$ cat src/rtl/logic_unit_pkg.sv
// Shared definitions for the logic unit: opcode encodings and sweep FSM states.
package logic_unit_pkg;

  localparam logic [2:0] OP_AND     = 3'd0;
  localparam logic [2:0] OP_OR      = 3'd1;
  localparam logic [2:0] OP_NOT     = 3'd2;
  localparam logic [2:0] OP_NAND    = 3'd3;
  localparam logic [2:0] OP_NOR     = 3'd4;
  localparam logic [2:0] OP_XOR     = 3'd5;
  localparam logic [2:0] OP_XNOR    = 3'd6;
  localparam logic [2:0] OP_ILLEGAL = 3'd7;

  // Highest opcode the sweep generator visits.
  localparam logic [2:0] OP_LAST    = OP_XNOR;

  typedef enum logic [1:0] {
    IDLE  = 2'd0,
    SWEEP = 2'd1,
    DRAIN = 2'd2
  } state_e;

endpackage

$ cat src/rtl/logic_unit_comb.sv
// Pure combinational bitwise function block.
// Ports:
//   a, b : WIDTH-bit operands (b unused for NOT)
//   op   : function select
//   y    : bitwise result, zero for the illegal opcode
//   err  : high when op is the illegal opcode
module logic_unit_comb
  import logic_unit_pkg::*;
#(
  parameter int WIDTH = 4
) (
  input  logic [WIDTH-1:0] a,
  input  logic [WIDTH-1:0] b,
  input  logic [2:0]       op,
  output logic [WIDTH-1:0] y,
  output logic             err
);

  always_comb begin
    y   = '0;
    err = 1'b0;
    case (op)
      OP_AND:  y = a & b;
      OP_OR:   y = a | b;
      OP_NOT:  y = ~a;
      OP_NAND: y = ~(a & b);
      OP_NOR:  y = ~(a | b);
      OP_XOR:  y = a ^ b;
      OP_XNOR: y = ~(a ^ b);
      default: err = 1'b1;
    endcase
  end

endmodule

$ cat src/rtl/logic_unit_seq.sv
// Registered bitwise logic unit with valid/ready streaming and a built-in
// exhaustive sweep generator.
//
// state | meaning
// IDLE  | external stream accepted through in_valid/in_ready
// SWEEP | internal counters feed every (op, a, b) combination
// DRAIN | last sweep result loaded, waiting for it to be accepted
//
// Ports:
//   clk, rst_n            : clock, async active-low reset
//   in_valid/in_ready     : external input handshake (a, b, op)
//   mode, start           : start with mode=1 launches a sweep from IDLE
//   out_valid/out_ready   : result handshake (y, out_a, out_b, out_op, out_err)
//   busy                  : sweep in progress (SWEEP or DRAIN)
//   done                  : one-cycle pulse after the last sweep result is taken
module logic_unit_seq
  import logic_unit_pkg::*;
#(
  parameter int WIDTH = 4
) (
  input  logic             clk,
  input  logic             rst_n,
  input  logic             in_valid,
  output logic             in_ready,
  input  logic [WIDTH-1:0] a,
  input  logic [WIDTH-1:0] b,
  input  logic [2:0]       op,
  input  logic             mode,
  input  logic             start,
  output logic             out_valid,
  input  logic             out_ready,
  output logic [WIDTH-1:0] y,
  output logic [WIDTH-1:0] out_a,
  output logic [WIDTH-1:0] out_b,
  output logic [2:0]       out_op,
  output logic             out_err,
  output logic             busy,
  output logic             done
);

  localparam logic [WIDTH-1:0] CNT_MAX = '1;

  state_e           state_q, state_d;
  logic [2:0]       op_c_q, op_c_d;
  logic [WIDTH-1:0] a_c_q, a_c_d;
  logic [WIDTH-1:0] b_c_q, b_c_d;
  logic             out_valid_q, out_valid_d;
  logic [WIDTH-1:0] y_q, y_d;
  logic [WIDTH-1:0] out_a_q, out_a_d;
  logic [WIDTH-1:0] out_b_q, out_b_d;
  logic [2:0]       out_op_q, out_op_d;
  logic             out_err_q, out_err_d;
  logic             busy_q, busy_d;
  logic             done_q, done_d;

  logic             sweep_active;
  logic             src_valid;
  logic             can_load;
  logic             load;
  logic [WIDTH-1:0] src_a, src_b;
  logic [2:0]       src_op;
  logic [WIDTH-1:0] fn_y;
  logic             fn_err;

  always_comb begin
    sweep_active = (state_q == SWEEP);
    src_valid    = sweep_active || ((state_q == IDLE) && in_valid);
    // Output slot is free when empty or being drained this cycle.
    can_load     = !out_valid_q || out_ready;
    load         = src_valid && can_load;
    src_a        = sweep_active ? a_c_q  : a;
    src_b        = sweep_active ? b_c_q  : b;
    src_op       = sweep_active ? op_c_q : op;
  end

  assign in_ready = (state_q == IDLE) && can_load;

  logic_unit_comb #(.WIDTH(WIDTH)) u_comb (
    .a   (src_a),
    .b   (src_b),
    .op  (src_op),
    .y   (fn_y),
    .err (fn_err)
  );

  always_comb begin
    state_d     = state_q;
    op_c_d      = op_c_q;
    a_c_d       = a_c_q;
    b_c_d       = b_c_q;
    busy_d      = busy_q;
    done_d      = 1'b0;
    y_d         = y_q;
    out_a_d     = out_a_q;
    out_b_d     = out_b_q;
    out_op_d    = out_op_q;
    out_err_d   = out_err_q;
    out_valid_d = out_valid_q;

    if (load) begin
      out_valid_d = 1'b1;
      y_d         = fn_y;
      out_a_d     = src_a;
      out_b_d     = src_b;
      out_op_d    = src_op;
      out_err_d   = fn_err;
    end else if (out_ready) begin
      out_valid_d = 1'b0;
    end

    case (state_q)
      IDLE: begin
        if (start && mode) begin
          state_d = SWEEP;
          busy_d  = 1'b1;
          op_c_d  = '0;
          a_c_d   = '0;
          b_c_d   = '0;
        end
      end
      SWEEP: begin
        // Counters only advance on a load, so backpressure never skips a combination.
        if (load) begin
          if (b_c_q == CNT_MAX) begin
            b_c_d = '0;
            if (a_c_q == CNT_MAX) begin
              a_c_d = '0;
              if (op_c_q == OP_LAST) begin
                op_c_d  = '0;
                state_d = DRAIN;
              end else begin
                op_c_d = op_c_q + 3'd1;
              end
            end else begin
              a_c_d = a_c_q + WIDTH'(1);
            end
          end else begin
            b_c_d = b_c_q + WIDTH'(1);
          end
        end
      end
      DRAIN: begin
        if (out_valid_q && out_ready) begin
          state_d = IDLE;
          busy_d  = 1'b0;
          done_d  = 1'b1;
        end
      end
      default: begin
        state_d = IDLE;
        busy_d  = 1'b0;
      end
    endcase
  end

  always_ff @(posedge clk or negedge rst_n) begin
    if (!rst_n) begin
      state_q     <= IDLE;
      op_c_q      <= '0;
      a_c_q       <= '0;
      b_c_q       <= '0;
      busy_q      <= 1'b0;
      done_q      <= 1'b0;
      out_valid_q <= 1'b0;
      y_q         <= '0;
      out_a_q     <= '0;
      out_b_q     <= '0;
      out_op_q    <= '0;
      out_err_q   <= 1'b0;
    end else begin
      state_q     <= state_d;
      op_c_q      <= op_c_d;
      a_c_q       <= a_c_d;
      b_c_q       <= b_c_d;
      busy_q      <= busy_d;
      done_q      <= done_d;
      out_valid_q <= out_valid_d;
      y_q         <= y_d;
      out_a_q     <= out_a_d;
      out_b_q     <= out_b_d;
      out_op_q    <= out_op_d;
      out_err_q   <= out_err_d;
    end
  end

  assign out_valid = out_valid_q;
  assign y         = y_q;
  assign out_a     = out_a_q;
  assign out_b     = out_b_q;
  assign out_op    = out_op_q;
  assign out_err   = out_err_q;
  assign busy      = busy_q;
  assign done      = done_q;

endmodule

$ cat config.mk
export PLATFORM = asap7
export DESIGN_NAME = logic_unit_seq
export DESIGN_NICKNAME = d
export VERILOG_FILES = /design/src/rtl/logic_unit_pkg.sv /design/src/rtl/logic_unit_comb.sv /design/src/rtl/logic_unit_seq.sv
export SDC_FILE = /design/constraint.sdc
export NUM_CORES = 1
export LEC_CHECK = 0
export BUFFER_PORTS_ARGS = -buffer_cell BUFx2_ASAP7_75t_R
export CAP_MARGIN = 20
export CELL_PAD_IN_SITES_DETAIL_PLACEMENT = 0
export CELL_PAD_IN_SITES_GLOBAL_PLACEMENT = 1
export CORE_MARGIN = 1
export CORE_UTILIZATION = 50
export CORNER = TC
export CTS_CLUSTER_DIAMETER = 25
export DETAILED_ROUTE_END_ITERATION = 8
export PLACE_DENSITY = 0.91
export SLEW_MARGIN = 5
export SYNTH_ARGS = -nofsm -noshare
export SYNTH_HDL_FRONTEND = slang
export SYNTH_SLANG_ARGS = --single-unit
$ cat constraint.sdc
# times in ps, capacitances in fF
create_clock -name clk -period 390 [get_ports clk]
set_input_delay 39 -clock clk [delete_from_list [all_inputs] [get_ports clk]]
set_output_delay 39 -clock clk [all_outputs]
set_load 1 [all_outputs]
==> metrics.md, run 1 <==
| Metric | Value |
|---|---|
| Die Y | `10.7 µm` |
| Yosys reg bits | `32` |
| RSZ-0062 raised after global routing | `no` |
| PnR worst setup slack | `69.4 ps` |
| Max Fanout on Critical Path | `33` |
| Max-cap violations | `0` |
| Vias in the first global route | `2761` |
| Delay-heaviest family, CP | `flip-flops` |
| Top cell by count, worst path | `AO221x1` |
| Most frequent cells in the layout | `41 x BUFx2, 35 x INVx1, 32 x DFFASRHQNx1, 32 x TIEHIx1, 25 x NAND2x1` |
| Critical Path End Type | `flip-flop` |
| Placed Instances | `409` |
| Pre-antenna DRT Iters | `4` |
| Status | `completed` |
| Multi-input gate area | `22.2 µm²` |
| Top sig layer | `M5` |
| Ant diodes | `0` |
| Lkg Pwr | `28.5 nW` |
| Max Freq | `3120 MHz` |
| Resized Gates After CTS | `0` |
| I/O Buffers | `36` |
| Total Power | `0.618 mW` |
| Final setup violation count | `0` |
| PD cells | `14400 nW/µm²` |
| Switching share of power | `0.439` |
| Die area | `114 µm²` |
| Core box area | `72.3 µm²` |
| Routed wl M3 | `374 µm` |
| Hold_buf cts | `0` |
| Critical path's slowest cell | `DFFASRHQNx1` |
| ANT nets after route | `0` |
| DRC violations left | `0` |
| Via Count | `2995` |
| Area grow syn2layout | `13.9%` |
| WL final | `750 µm` |
| FF+latch area | `12.1 µm²` |
| Post-Syn Area per Cell | `0.129 µm²` |
| Register area share after synthesis | `0.322` |
| Least-Margin Pin Slew | `148 ps` |
| Crit-path cells | `BUFx3 > OR3x1 > AND4x1 > AO221x1 > AO221x1` |
| Most common cell after layout, fill and taps aside | `BUFx2` |
| H-Tree Level Count | `2` |
| Internal power | `0.347 mW` |
| Clk sink count | `32` |
| DP Worst Slack | `77.9 ps` |
| Clock Pin Slew Worst Setup and Hold Paths | `30 ps` |
| HP Class | `in2async` |
| Final std cells w/o fill | `416` |
| Grt ovf | `0` |
| Fin crit share | `0.822` |
| Mapped Area | `37.7 µm²` |
| FILL cells | `408` |
| Global-route wire length before repair | `1.23 mm` |
| Combinational group share of total power | `0.587` |
| Synth async-reset ratio | `1.00` |
| Starting density of the core | `0.521` |
| Top cell type by total area after synthesis | `DFFASRHQNx1` |
| Synth top area cells | `DFFASRHQNx1 32%, NAND2x1 5.8%, OA211x2 4.6%` |
| Die Span X | `10.7 µm` |
| Worst Skew | `3.94 ps` |
| CTS buffer count | `5` |
| DRT M2 WL | `280 µm` |
| Worst Path Buf+Inv | `1` |
| Netlist cell types | `37` |
| Switching pwr | `0.271 mW` |
| Min Tclk post-route | `321 ps` |
| Yosys Warn Count | `1` |
| # nets final | `371` |
| CTS Buffer Depth | `2` |
| Area share of the largest cell type after synthesis | `0.322` |
| Boundary Pins | `37` |
| DR WL M4 | `58 µm` |
| Dominant synthesized flop cell | `DFFASRHQNx1` |
| Clock Power Share | `0.101` |
| Global Route Usage Sum | `0.0828` |
| Setup bufs post-CTS | `0` |
| Final Hold Viols | `0` |
| # rows | `31` |
| Via density | `7.20` |
| Starting DRT DRC Count | `54` |
| Final TNS setup | `0 ps` |
| RePlAce Congestion | `0.590` |
| Synthesized instance count | `293` |
| Rel. slew slack | `0.538` |
| Startpoint types | `flip-flop` |
| Clk Tree Root Cell | `BUFx2` |
| DR WL/cell | `1.80 µm` |
| Critical path class | `reg2reg` |
| Clock Latency Late Sink | `51 ps` |
| CTS tree | `built` |
| Crit path DAT | `356 ps` |
| Sequential Power Share | `0.312` |
| Required @ worst endpoint | `425 ps` |
| CP max stage delay | `88 ps` |
| HPWL after detailed placement | `558 µm` |
| Final Slew Violations | `0` |
| Fraction of layout cells with a size suffix above 1 | `0.339` |
| Largest net degree at the start of global routing | `34` |
| VDD IR-drop max | `3.20 mV` |
-- area by class of cell --
| type | instances | share of cell area |
|---|---|---|
| clock buffers | 7 | 0.0166 |
| inverters | 38 | 0.0401 |
| multi-input cells | 205 | 0.517 |
| flip-flops and latches | 32 | 0.282 |
| well taps | 62 | 0.0421 |
| tie cells | 32 | 0.0326 |
| repair buffers | 40 | 0.0692 |
-- sequential cells by signal, summed over array words and instances, names as in the netlist --
name and cells:
a_c_q 4, b_c_q 4, busy 1, done 1
op_c_q 3, out_a 4, out_b 4, out_err 1
out_op 3, out_valid 1, state_q 2, y 4
-- cells in the mapped netlist, drive strengths merged, types with 3 or more instances --
library cell   n
AND4           9
AND2          17
AND3          15
OR3           17
NAND2         26
OA211         15
NOR2          11
AO21          13
OAI21         13
BUF           17
OA31           3
OR2            5
AO221          8
OR4           11
INV           38
AOI22          3
DFFASRHQN     32
OA222          3
AOI211         3
AO31           3
OAI22          3
AO22           3
OA21          17
-- per-stage QoR --
step | utilization | hold slack (ps) | instance area [µm²]
floorplan | - | 17.8 | 39.1
global placement | 0.584 | 69.0 | 42.2
detailed placement | 0.584 | 69.2 | 42.2
CTS | 0.594 | 6.55 | 43.0
global route | 0.594 | 5.70 | 43.0
finish | 0.594 | 7.58 | 43.0
-- cell families (layout without fill, tap and decap cells) --
family | after synthesis | count (layout) | share of synthesized area
buffers and inverters | 55 | 85 | 0.0882
other | 1 | 32 | 0.00116
flip-flops | 32 | 32 | 0.322
AO/OA/AOI/OAI | 92 | 92 | 0.314
AND/OR/NAND/NOR | 113 | 113 | 0.275
-- layer usage --
| metal | GRT usage | up-vias |
|---|---|---|
| M1 | - | 1142 |
| M2 | 0.176 | 1619 |
| M3 | 0.172 | 194 |
| M4 | 0.0231 | 40 |
| M5 | 0.0319 | 0 |
| M6 | 0 | 0 |
| M7 | 0 | - |
-- path summary, 6_finish.rpt --
kind | startpoint | end | slack (ps) | cells after the start
worst min-delay path | rst_n | a_c_q[3] | 8 | 1
worst min register to register | out_b[2] | out_b[2] | 69 | 2
max in group asynchronous | rst_n | y[3] | 348 | 1
worst max register to register | state_q[0] | y[2] | 69 | 5
min in group clk | out_ready | done | 9 | 2
worst max-delay path | state_q[0] | y[2] | 69 | 5
-- power by group through the flow --
stage	Clock, mW	Sequential, mW	Combinational (mW)
final	0.0626	0.193	0.363
after global routing	0.0662	0.196	0.381
after floorplan	0	0.187	0.325
after detailed placement	0	0.196	0.361
after global placement	0	0.195	0.359
after CTS	0.0636	0.193	0.363
Power figures use the tool's default switching activity.
==> run 2: changes to the inputs <==
ABC_AREA = 1   (was default)
CORE_UTILIZATION = 42   (was 50)
PLACE_DENSITY = 0.82   (was 0.91)
clock period = 280 ps   (was 390 ps; I/O delays follow)
==> run 2 against run 1 <==
Against the previous run: the flow now finishes with violations (negative setup slack); synthesized cell count did not move; area after synthesis increased by 1.0%; critical endpoint is now y[0]; first-iteration DRC count is 74% lower.
==> metrics.md, run 2 <==
| Metric | Value |
|---|---|
| Multi-input gate area | `22.1 µm²` |
| # nets final | `413` |
| Commonest cells in the netlist | `51 x NOR2x1, 43 x INVx1, 32 x DFFASRHQNx1` |
| Netlist cell types | `35` |
| Grt ovf | `0` |
| Crit path DAT | `330 ps` |
| Yosys reg bits | `32` |
| R2R Path Start | `state_q[0]` |
| RePlAce Congestion | `0.524` |
| Yosys Warn Count | `1` |
| Dominant synthesized flop cell | `DFFASRHQNx1` |
| Via Count | `2686` |
| PD cells | `30800 nW/µm²` |
| Register area share after synthesis | `0.318` |
| Most common cell after layout, fill and taps aside | `NOR2x1` |
| FILL cells | `480` |
| Global Route Usage Sum | `0.0688` |
| Crit path to | `y[0]` |
| Lkg Pwr | `36.3 nW` |
| Final setup violation count | `4` |
| Pre-antenna DRT Iters | `2` |
| Final Slew Violations | `0` |
| R2R setup slack | `-2 ps` |
| Fin crit share | `1.01` |
| Final Core Density | `0.551` |
| CP Launch Point | `state_q[0]` |
| Via density | `5.78` |
| Die Y | `11.5 µm` |
| R2R depth | `9` |
| Critical path's slowest cell | `DFFASRHQNx1` |
| Mapped Area | `38.1 µm²` |
| Final Hold Viols | `0` |
| Top cell type by total area after synthesis | `DFFASRHQNx1` |
| Clk sink count | `32` |
| CTS Buffer Depth | `2` |
| Global-route wire length before repair | `1.20 mm` |
| Max Freq | `3540 MHz` |
| Status | `finished, violations left` |
| Area grow syn2layout | `25.4%` |
| Clock Pin Slew Worst Setup and Hold Paths | `35 ps` |
| Core box area | `86.8 µm²` |
| Fraction of layout cells with a size suffix above 1 | `0.332` |
| Boundary Pins | `37` |
| HP Class | `in2reg` |
| FF+latch area | `12.1 µm²` |
| Synthesized instance count | `293` |
| Least-Margin Pin Slew | `143 ps` |
| Vias in the first global route | `2629` |
| Starting DRT DRC Count | `14` |
| Failing checks | `negative setup slack` |
| CTS tree | `built` |
| Area share of the largest cell type after synthesis | `0.318` |
| PnR worst setup slack | `-2.15 ps` |
| Rel. slew slack | `0.554` |
| Max-cap violations | `0` |
| Largest net degree at the start of global routing | `33` |
| Synth async-reset ratio | `1.00` |
| Critical path class | `reg2reg` |
| Clock Latency Late Sink | `53 ps` |
| Min Tclk post-route | `282 ps` |
| Starting density of the core | `0.439` |
| Total Power | `1.47 mW` |
| Critical Path End Type | `flip-flop` |
| Die Span X | `11.5 µm` |
| RSZ-0062 raised after global routing | `yes` |
| Ant diodes | `0` |
| Max Fanout on Critical Path | `8` |
| Required @ worst endpoint | `328 ps` |
| I/O Buffers | `36` |
| DRC violations left | `0` |
| Crit-path cells | `BUFx6f > INVx8 > NAND2x2 > OAI21x1 > NOR2x2 > NAND3x1 > NAND2x1 > NOR2x1 > AOI21x1` |
| H-Tree Level Count | `2` |
| ANT nets after route | `0` |
| Worst Skew | `4.95 ps` |
| Post-Syn Area per Cell | `0.130 µm²` |
| # rows | `34` |
| HPWL after detailed placement | `569 µm` |
| Startpoint types | `flip-flop` |
| DR WL/cell | `1.54 µm` |
| Most numerous cell in the Yosys netlist | `NOR2x1` |
| Die area | `133 µm²` |
| FF-to-FF End | `y[0]` |
| Clk Tree Root Cell | `BUFx2` |
| Synth top area cells | `DFFASRHQNx1 32%, NOR2x1 12%, OAI21x1 8.0%` |
| VDD IR-drop max | `9.41 mV` |
| CP max stage delay | `71 ps` |
| CTS buffer count | `5` |
| Most frequent cells in the layout | `50 x NOR2x1, 43 x BUFx2, 42 x INVx1, 32 x DFFASRHQNx1, 32 x TIEHIx1` |
| WL final | `716 µm` |
## run 2: cell count changes in the layout (fill, tap and decap cells not counted), sizes merged, moves of 11 or more
cell / before / now
INV: 38 / 49
OR3: 17 / 3
NAND3: 0 / 17
OAI21: 13 / 26
NOR2: 11 / 54
OA211: 15 / 1
OA21: 17 / 6
BUF: 47 / 83
AND3: 15 / 3
AOI21: 2 / 17
## run 2: what timing repair did
item,in CTS,in global routing
cloned,2,0
setup endpoints to repair,7,14
hold buffers,2,0
pin swaps,12,15
setup buffers,8,7
resized for setup,5,4
hold endpoints to repair,33,0
## run 2: worst min-delay path by stage
stage / start / endpoint / slack, ps / cells after the start
final: out_ready / done / 6 / 3
after global routing: out_ready / done / 4 / 3
after CTS: out_ready / done / 5 / 3
after detailed placement: out_ready / done / 53 / 2
after global placement: out_ready / done / 53 / 2
after floorplan: rst_n / a_c_q[0] / 7 / 0
## run 2: layout make-up
class | instances | share of cell area
repair inverters | 1 | 0.00183
clock inverters | 1 | 0.00214
multi-input cells | 201 | 0.463
repair buffers | 76 | 0.144
flip-flops and latches | 32 | 0.254
inverters | 47 | 0.0479
tie cells | 32 | 0.0293
well taps | 68 | 0.0415
clock buffers | 7 | 0.0162
## run 2: kinds of logic (layout without fill, tap and decap cells)
group | count (synthesis) | in the layout | share of synthesized area
buffers and inverters | 59 | 132 | 0.101
other | 1 | 32 | 0.00115
flip-flops | 32 | 32 | 0.318
AND/OR/NAND/NOR | 123 | 123 | 0.349
XOR/XNOR | 7 | 7 | 0.0295
AO/OA/AOI/OAI | 71 | 71 | 0.201
## run 2: through the flow
step / hold WS (ps) / TNS (ps) / cells / setup WS [ps] / instance area (µm²)
6_report: 5.78 / -5.95 / 465 / -2.15 / 47.8
5_1_grt: 3.76 / -52.3 / 465 / -11.1 / 47.8
4_1_cts: 4.72 / -10.9 / 458 / -3.52 / 47.0
3_5_place_dp: 52.8 / -25.6 / 438 / -6.66 / 44.7
3_3_place_gp: 53.0 / -1.04 / 438 / -0.692 / 44.7
2_1_floorplan: 6.84 / 0 / 324 / 0.627 / 39.5
## run 2: metal layers
| layer | GRT usage | routed length, µm |
|---|---|---|
| M7 | 0 | 0 |
| M6 | 0 | 0 |
| M5 | 0.0164 | 22 |
| M4 | 0.0170 | 43 |
| M3 | 0.152 | 381 |
| M2 | 0.146 | 268 |
## run 2: worst max-delay path, delay by kind of cell, from the launching register on
| family | cells | cell delay (ps) |
|---|---|---|
| AND/OR/NAND/NOR | 5 | 114 |
| AO/OA/AOI/OAI | 2 | 46 |
| flip-flops | 1 | 71 |
| buffers and inverters | 2 | 42 |
## run 2: power by group
| group | switching [mW] | total [mW] | leakage [nW] | internal, mW |
|---|---|---|---|---|
| logic | 0.622 | 1.12 | 29.8 | 0.493 |
| clock network | 0.0515 | 0.102 | 1.08 | 0.0503 |
| registers | 0.0427 | 0.255 | 5.38 | 0.213 |
| total | 0.716 | 1.47 | 36.3 | 0.756 |
==> run 3: changes to the inputs <==
CELL_PAD_IN_SITES_DETAIL_PLACEMENT = default   (was 0)
CELL_PAD_IN_SITES_GLOBAL_PLACEMENT = default   (was 1)
CORE_UTILIZATION = 53   (was 42)
==> run 3 against run 2 <==
Against the previous run: the run still ends with negative setup slack unresolved; power down 2.1%; flip-flop and latch count unchanged; via count up 0.30%; combinational power about the same; worst setup slack worse by 2.7 ps; global-route usage up 1.4 points; register-to-register slack worse by 3 ps; clock power down 16%; first-iteration DRC count rose to 2.5 times the previous value; core utilization up 12 points; routed wire length down 0.42%; critical path type unchanged; critical endpoint is now y[1]; largest cell class unchanged; highest routed layer unchanged.
==> metrics.md, run 3 (same netlist as run 2, synthesis figures left out) <==
| Metric | Value |
|---|---|
| Status | `finished, violations left` |
| Failing checks | `negative setup slack` |
| Global-route wire length before repair | `1.18 mm` |
| Clock Pin Slew Worst Setup and Hold Paths | `32 ps` |
| Max Freq | `3510 MHz` |
| FILL cells | `344` |
| GR Util M2 | `0.170` |
| PnR worst setup slack | `-4.85 ps` |
| Vias in the first global route | `2615` |
| Final Hold Viols | `0` |
| R2R Path Start | `state_q[0]` |
| Final setup violation count | `5` |
| Die Span X | `10.5 µm` |
| Clock Latency Late Sink | `52 ps` |
| DRC violations left | `0` |
| Final Core Density | `0.668` |
| Sequential Power Share | `0.177` |
| Internal power | `0.726 mW` |
| Worst Skew | `4.66 ps` |
| Max-cap violations | `0` |
| Area grow syn2layout | `23.6%` |
| DR WL/cell | `1.56 µm` |
| Global Route Usage Sum | `0.0825` |
| Clk sink count | `32` |
| Starting DRT DRC Count | `35` |
| PD cells | `30600 nW/µm²` |
| Startpoint types | `flip-flop` |
| CP Launch Point | `state_q[0]` |
| Switching share of power | `0.496` |
| Largest net degree at the start of global routing | `33` |
| Boundary Pins | `37` |
| Least-Margin Pin Slew | `145 ps` |
| Die area | `110 µm²` |
| VDD IR-drop max | `7.22 mV` |
| Most frequent cells in the layout | `48 x NOR2x1, 44 x BUFx2, 43 x INVx1, 32 x DFFASRHQNx1, 32 x TIEHIx1` |
| # rows | `31` |
| Lkg Pwr | `35.1 nW` |
| R2R setup slack | `-5 ps` |
| RePlAce Congestion | `0.521` |
| CTS buffer count | `5` |
| RSZ-0062 raised after global routing | `yes` |
| Final TNS setup | `-17.2 ps` |
| Fin crit share | `1.02` |
| CTS tree | `built` |
| Most common cell after layout, fill and taps aside | `NOR2x1` |
| H-Tree Level Count | `2` |
| DP Worst Slack | `-10.4 ps` |
| CTS Buffer Depth | `2` |
| HPWL after detailed placement | `562 µm` |
| Clk Tree Root Cell | `BUFx2` |
| Grt M4 use | `0.0217` |
| Via Count | `2694` |
| Clock Power Share | `0.059` |
| Combinational group share of total power | `0.764` |
| Max Fanout on Critical Path | `8` |
| Grt ovf | `0` |
| GRT busiest layer | `M3` |
| Starting density of the core | `0.540` |
| HP Class | `in2async` |
| WL final | `713 µm` |
| Min Tclk post-route | `285 ps` |
| Fraction of layout cells with a size suffix above 1 | `0.330` |
| Core box area | `70.5 µm²` |
| ANT nets after route | `0` |
| Ant diodes | `0` |
| Critical Path End Type | `flip-flop` |
| Rel. slew slack | `0.548` |
| Post-Layout Inst Area | `47.1 µm²` |
| Switching pwr | `0.715 mW` |
| Crit path DAT | `320 ps` |
| # nets final | `410` |
| Critical path class | `reg2reg` |
| GR Layer Usage M3 | `0.183` |
| I/O Buffers | `36` |
| Required @ worst endpoint | `315 ps` |
| Via density | `5.91` |
| DP Area | `44.7 µm²` |
| Die Y | `10.5 µm` |
| Final Slew Violations | `0` |
| Pre-antenna DRT Iters | `2` |
## run 3: cell count changes in the layout (fill, tap and decap cells not counted), sizes merged
cell,delta
BUF,-2
INV,-1
## run 3: repair_timing
action	in CTS	in global routing
setup endpoints to repair	7	14
setup buffers	7	6
pin swaps	6	6
hold buffers	2	0
resized for setup	4	2
hold endpoints to repair	33	0
## run 3: area by class of cell
type	count	area (µm²)	share of cell area
tie cells	32	1.40	0.0297
clock inverters	1	0.0729	0.00155
multi-input cells	201	22.3	0.473
well taps	62	1.81	0.0384
flip-flops and latches	32	12.1	0.258
inverters	47	2.26	0.0480
repair buffers	74	6.53	0.139
clock buffers	7	0.642	0.0136
## run 3: routing by layer
layer	vias up	wire, µm	share of wire
M4	27	59	0.083
M3	128	384	0.54
M1	1088	-	-
M6	0	0	0
M5	0	24	0.034
M7	-	0	0
M2	1451	245	0.34
## run 3: path summary, 6_finish.rpt
check	end	cells after the start
hold / removal	y[0]	2
hold reg to reg	busy	1
setup / recovery	y[1]	9
min in group clk	done	3
setup reg to reg	y[1]	9
max in group asynchronous	y[2]	2
## run 3: power groups by stage
stage / clock network (mW) / logic [mW] / registers [mW]
floorplan: 0 / 0.890 / 0.253
global placement: 0 / 1.03 / 0.258
detailed placement: 0 / 1.05 / 0.259
CTS: 0.0859 / 1.07 / 0.255
global route: 0.0899 / 1.15 / 0.259
finish: 0.0852 / 1.10 / 0.255
## run 3: per-stage QoR
step	total power [mW]	hold WS [ps]	cells
after floorplan	1.14	6.84	324
after CTS	1.41	7.35	450
after global placement	1.29	53.4	433
final	1.44	7.93	456
after global routing	1.50	5.83	456
after detailed placement	1.31	53.6	433
## run 3: worst max-delay path: stages, from the launching register on
cell and delay [ps]:
DFFASRHQNx1 69, BUFx6f 28, BUFx6f 24, OAI21x1 17
OAI21x1 30, NOR2x2 37, NAND3x1 16, NAND2x1 16
NOR2x1 14, AOI21x1 12
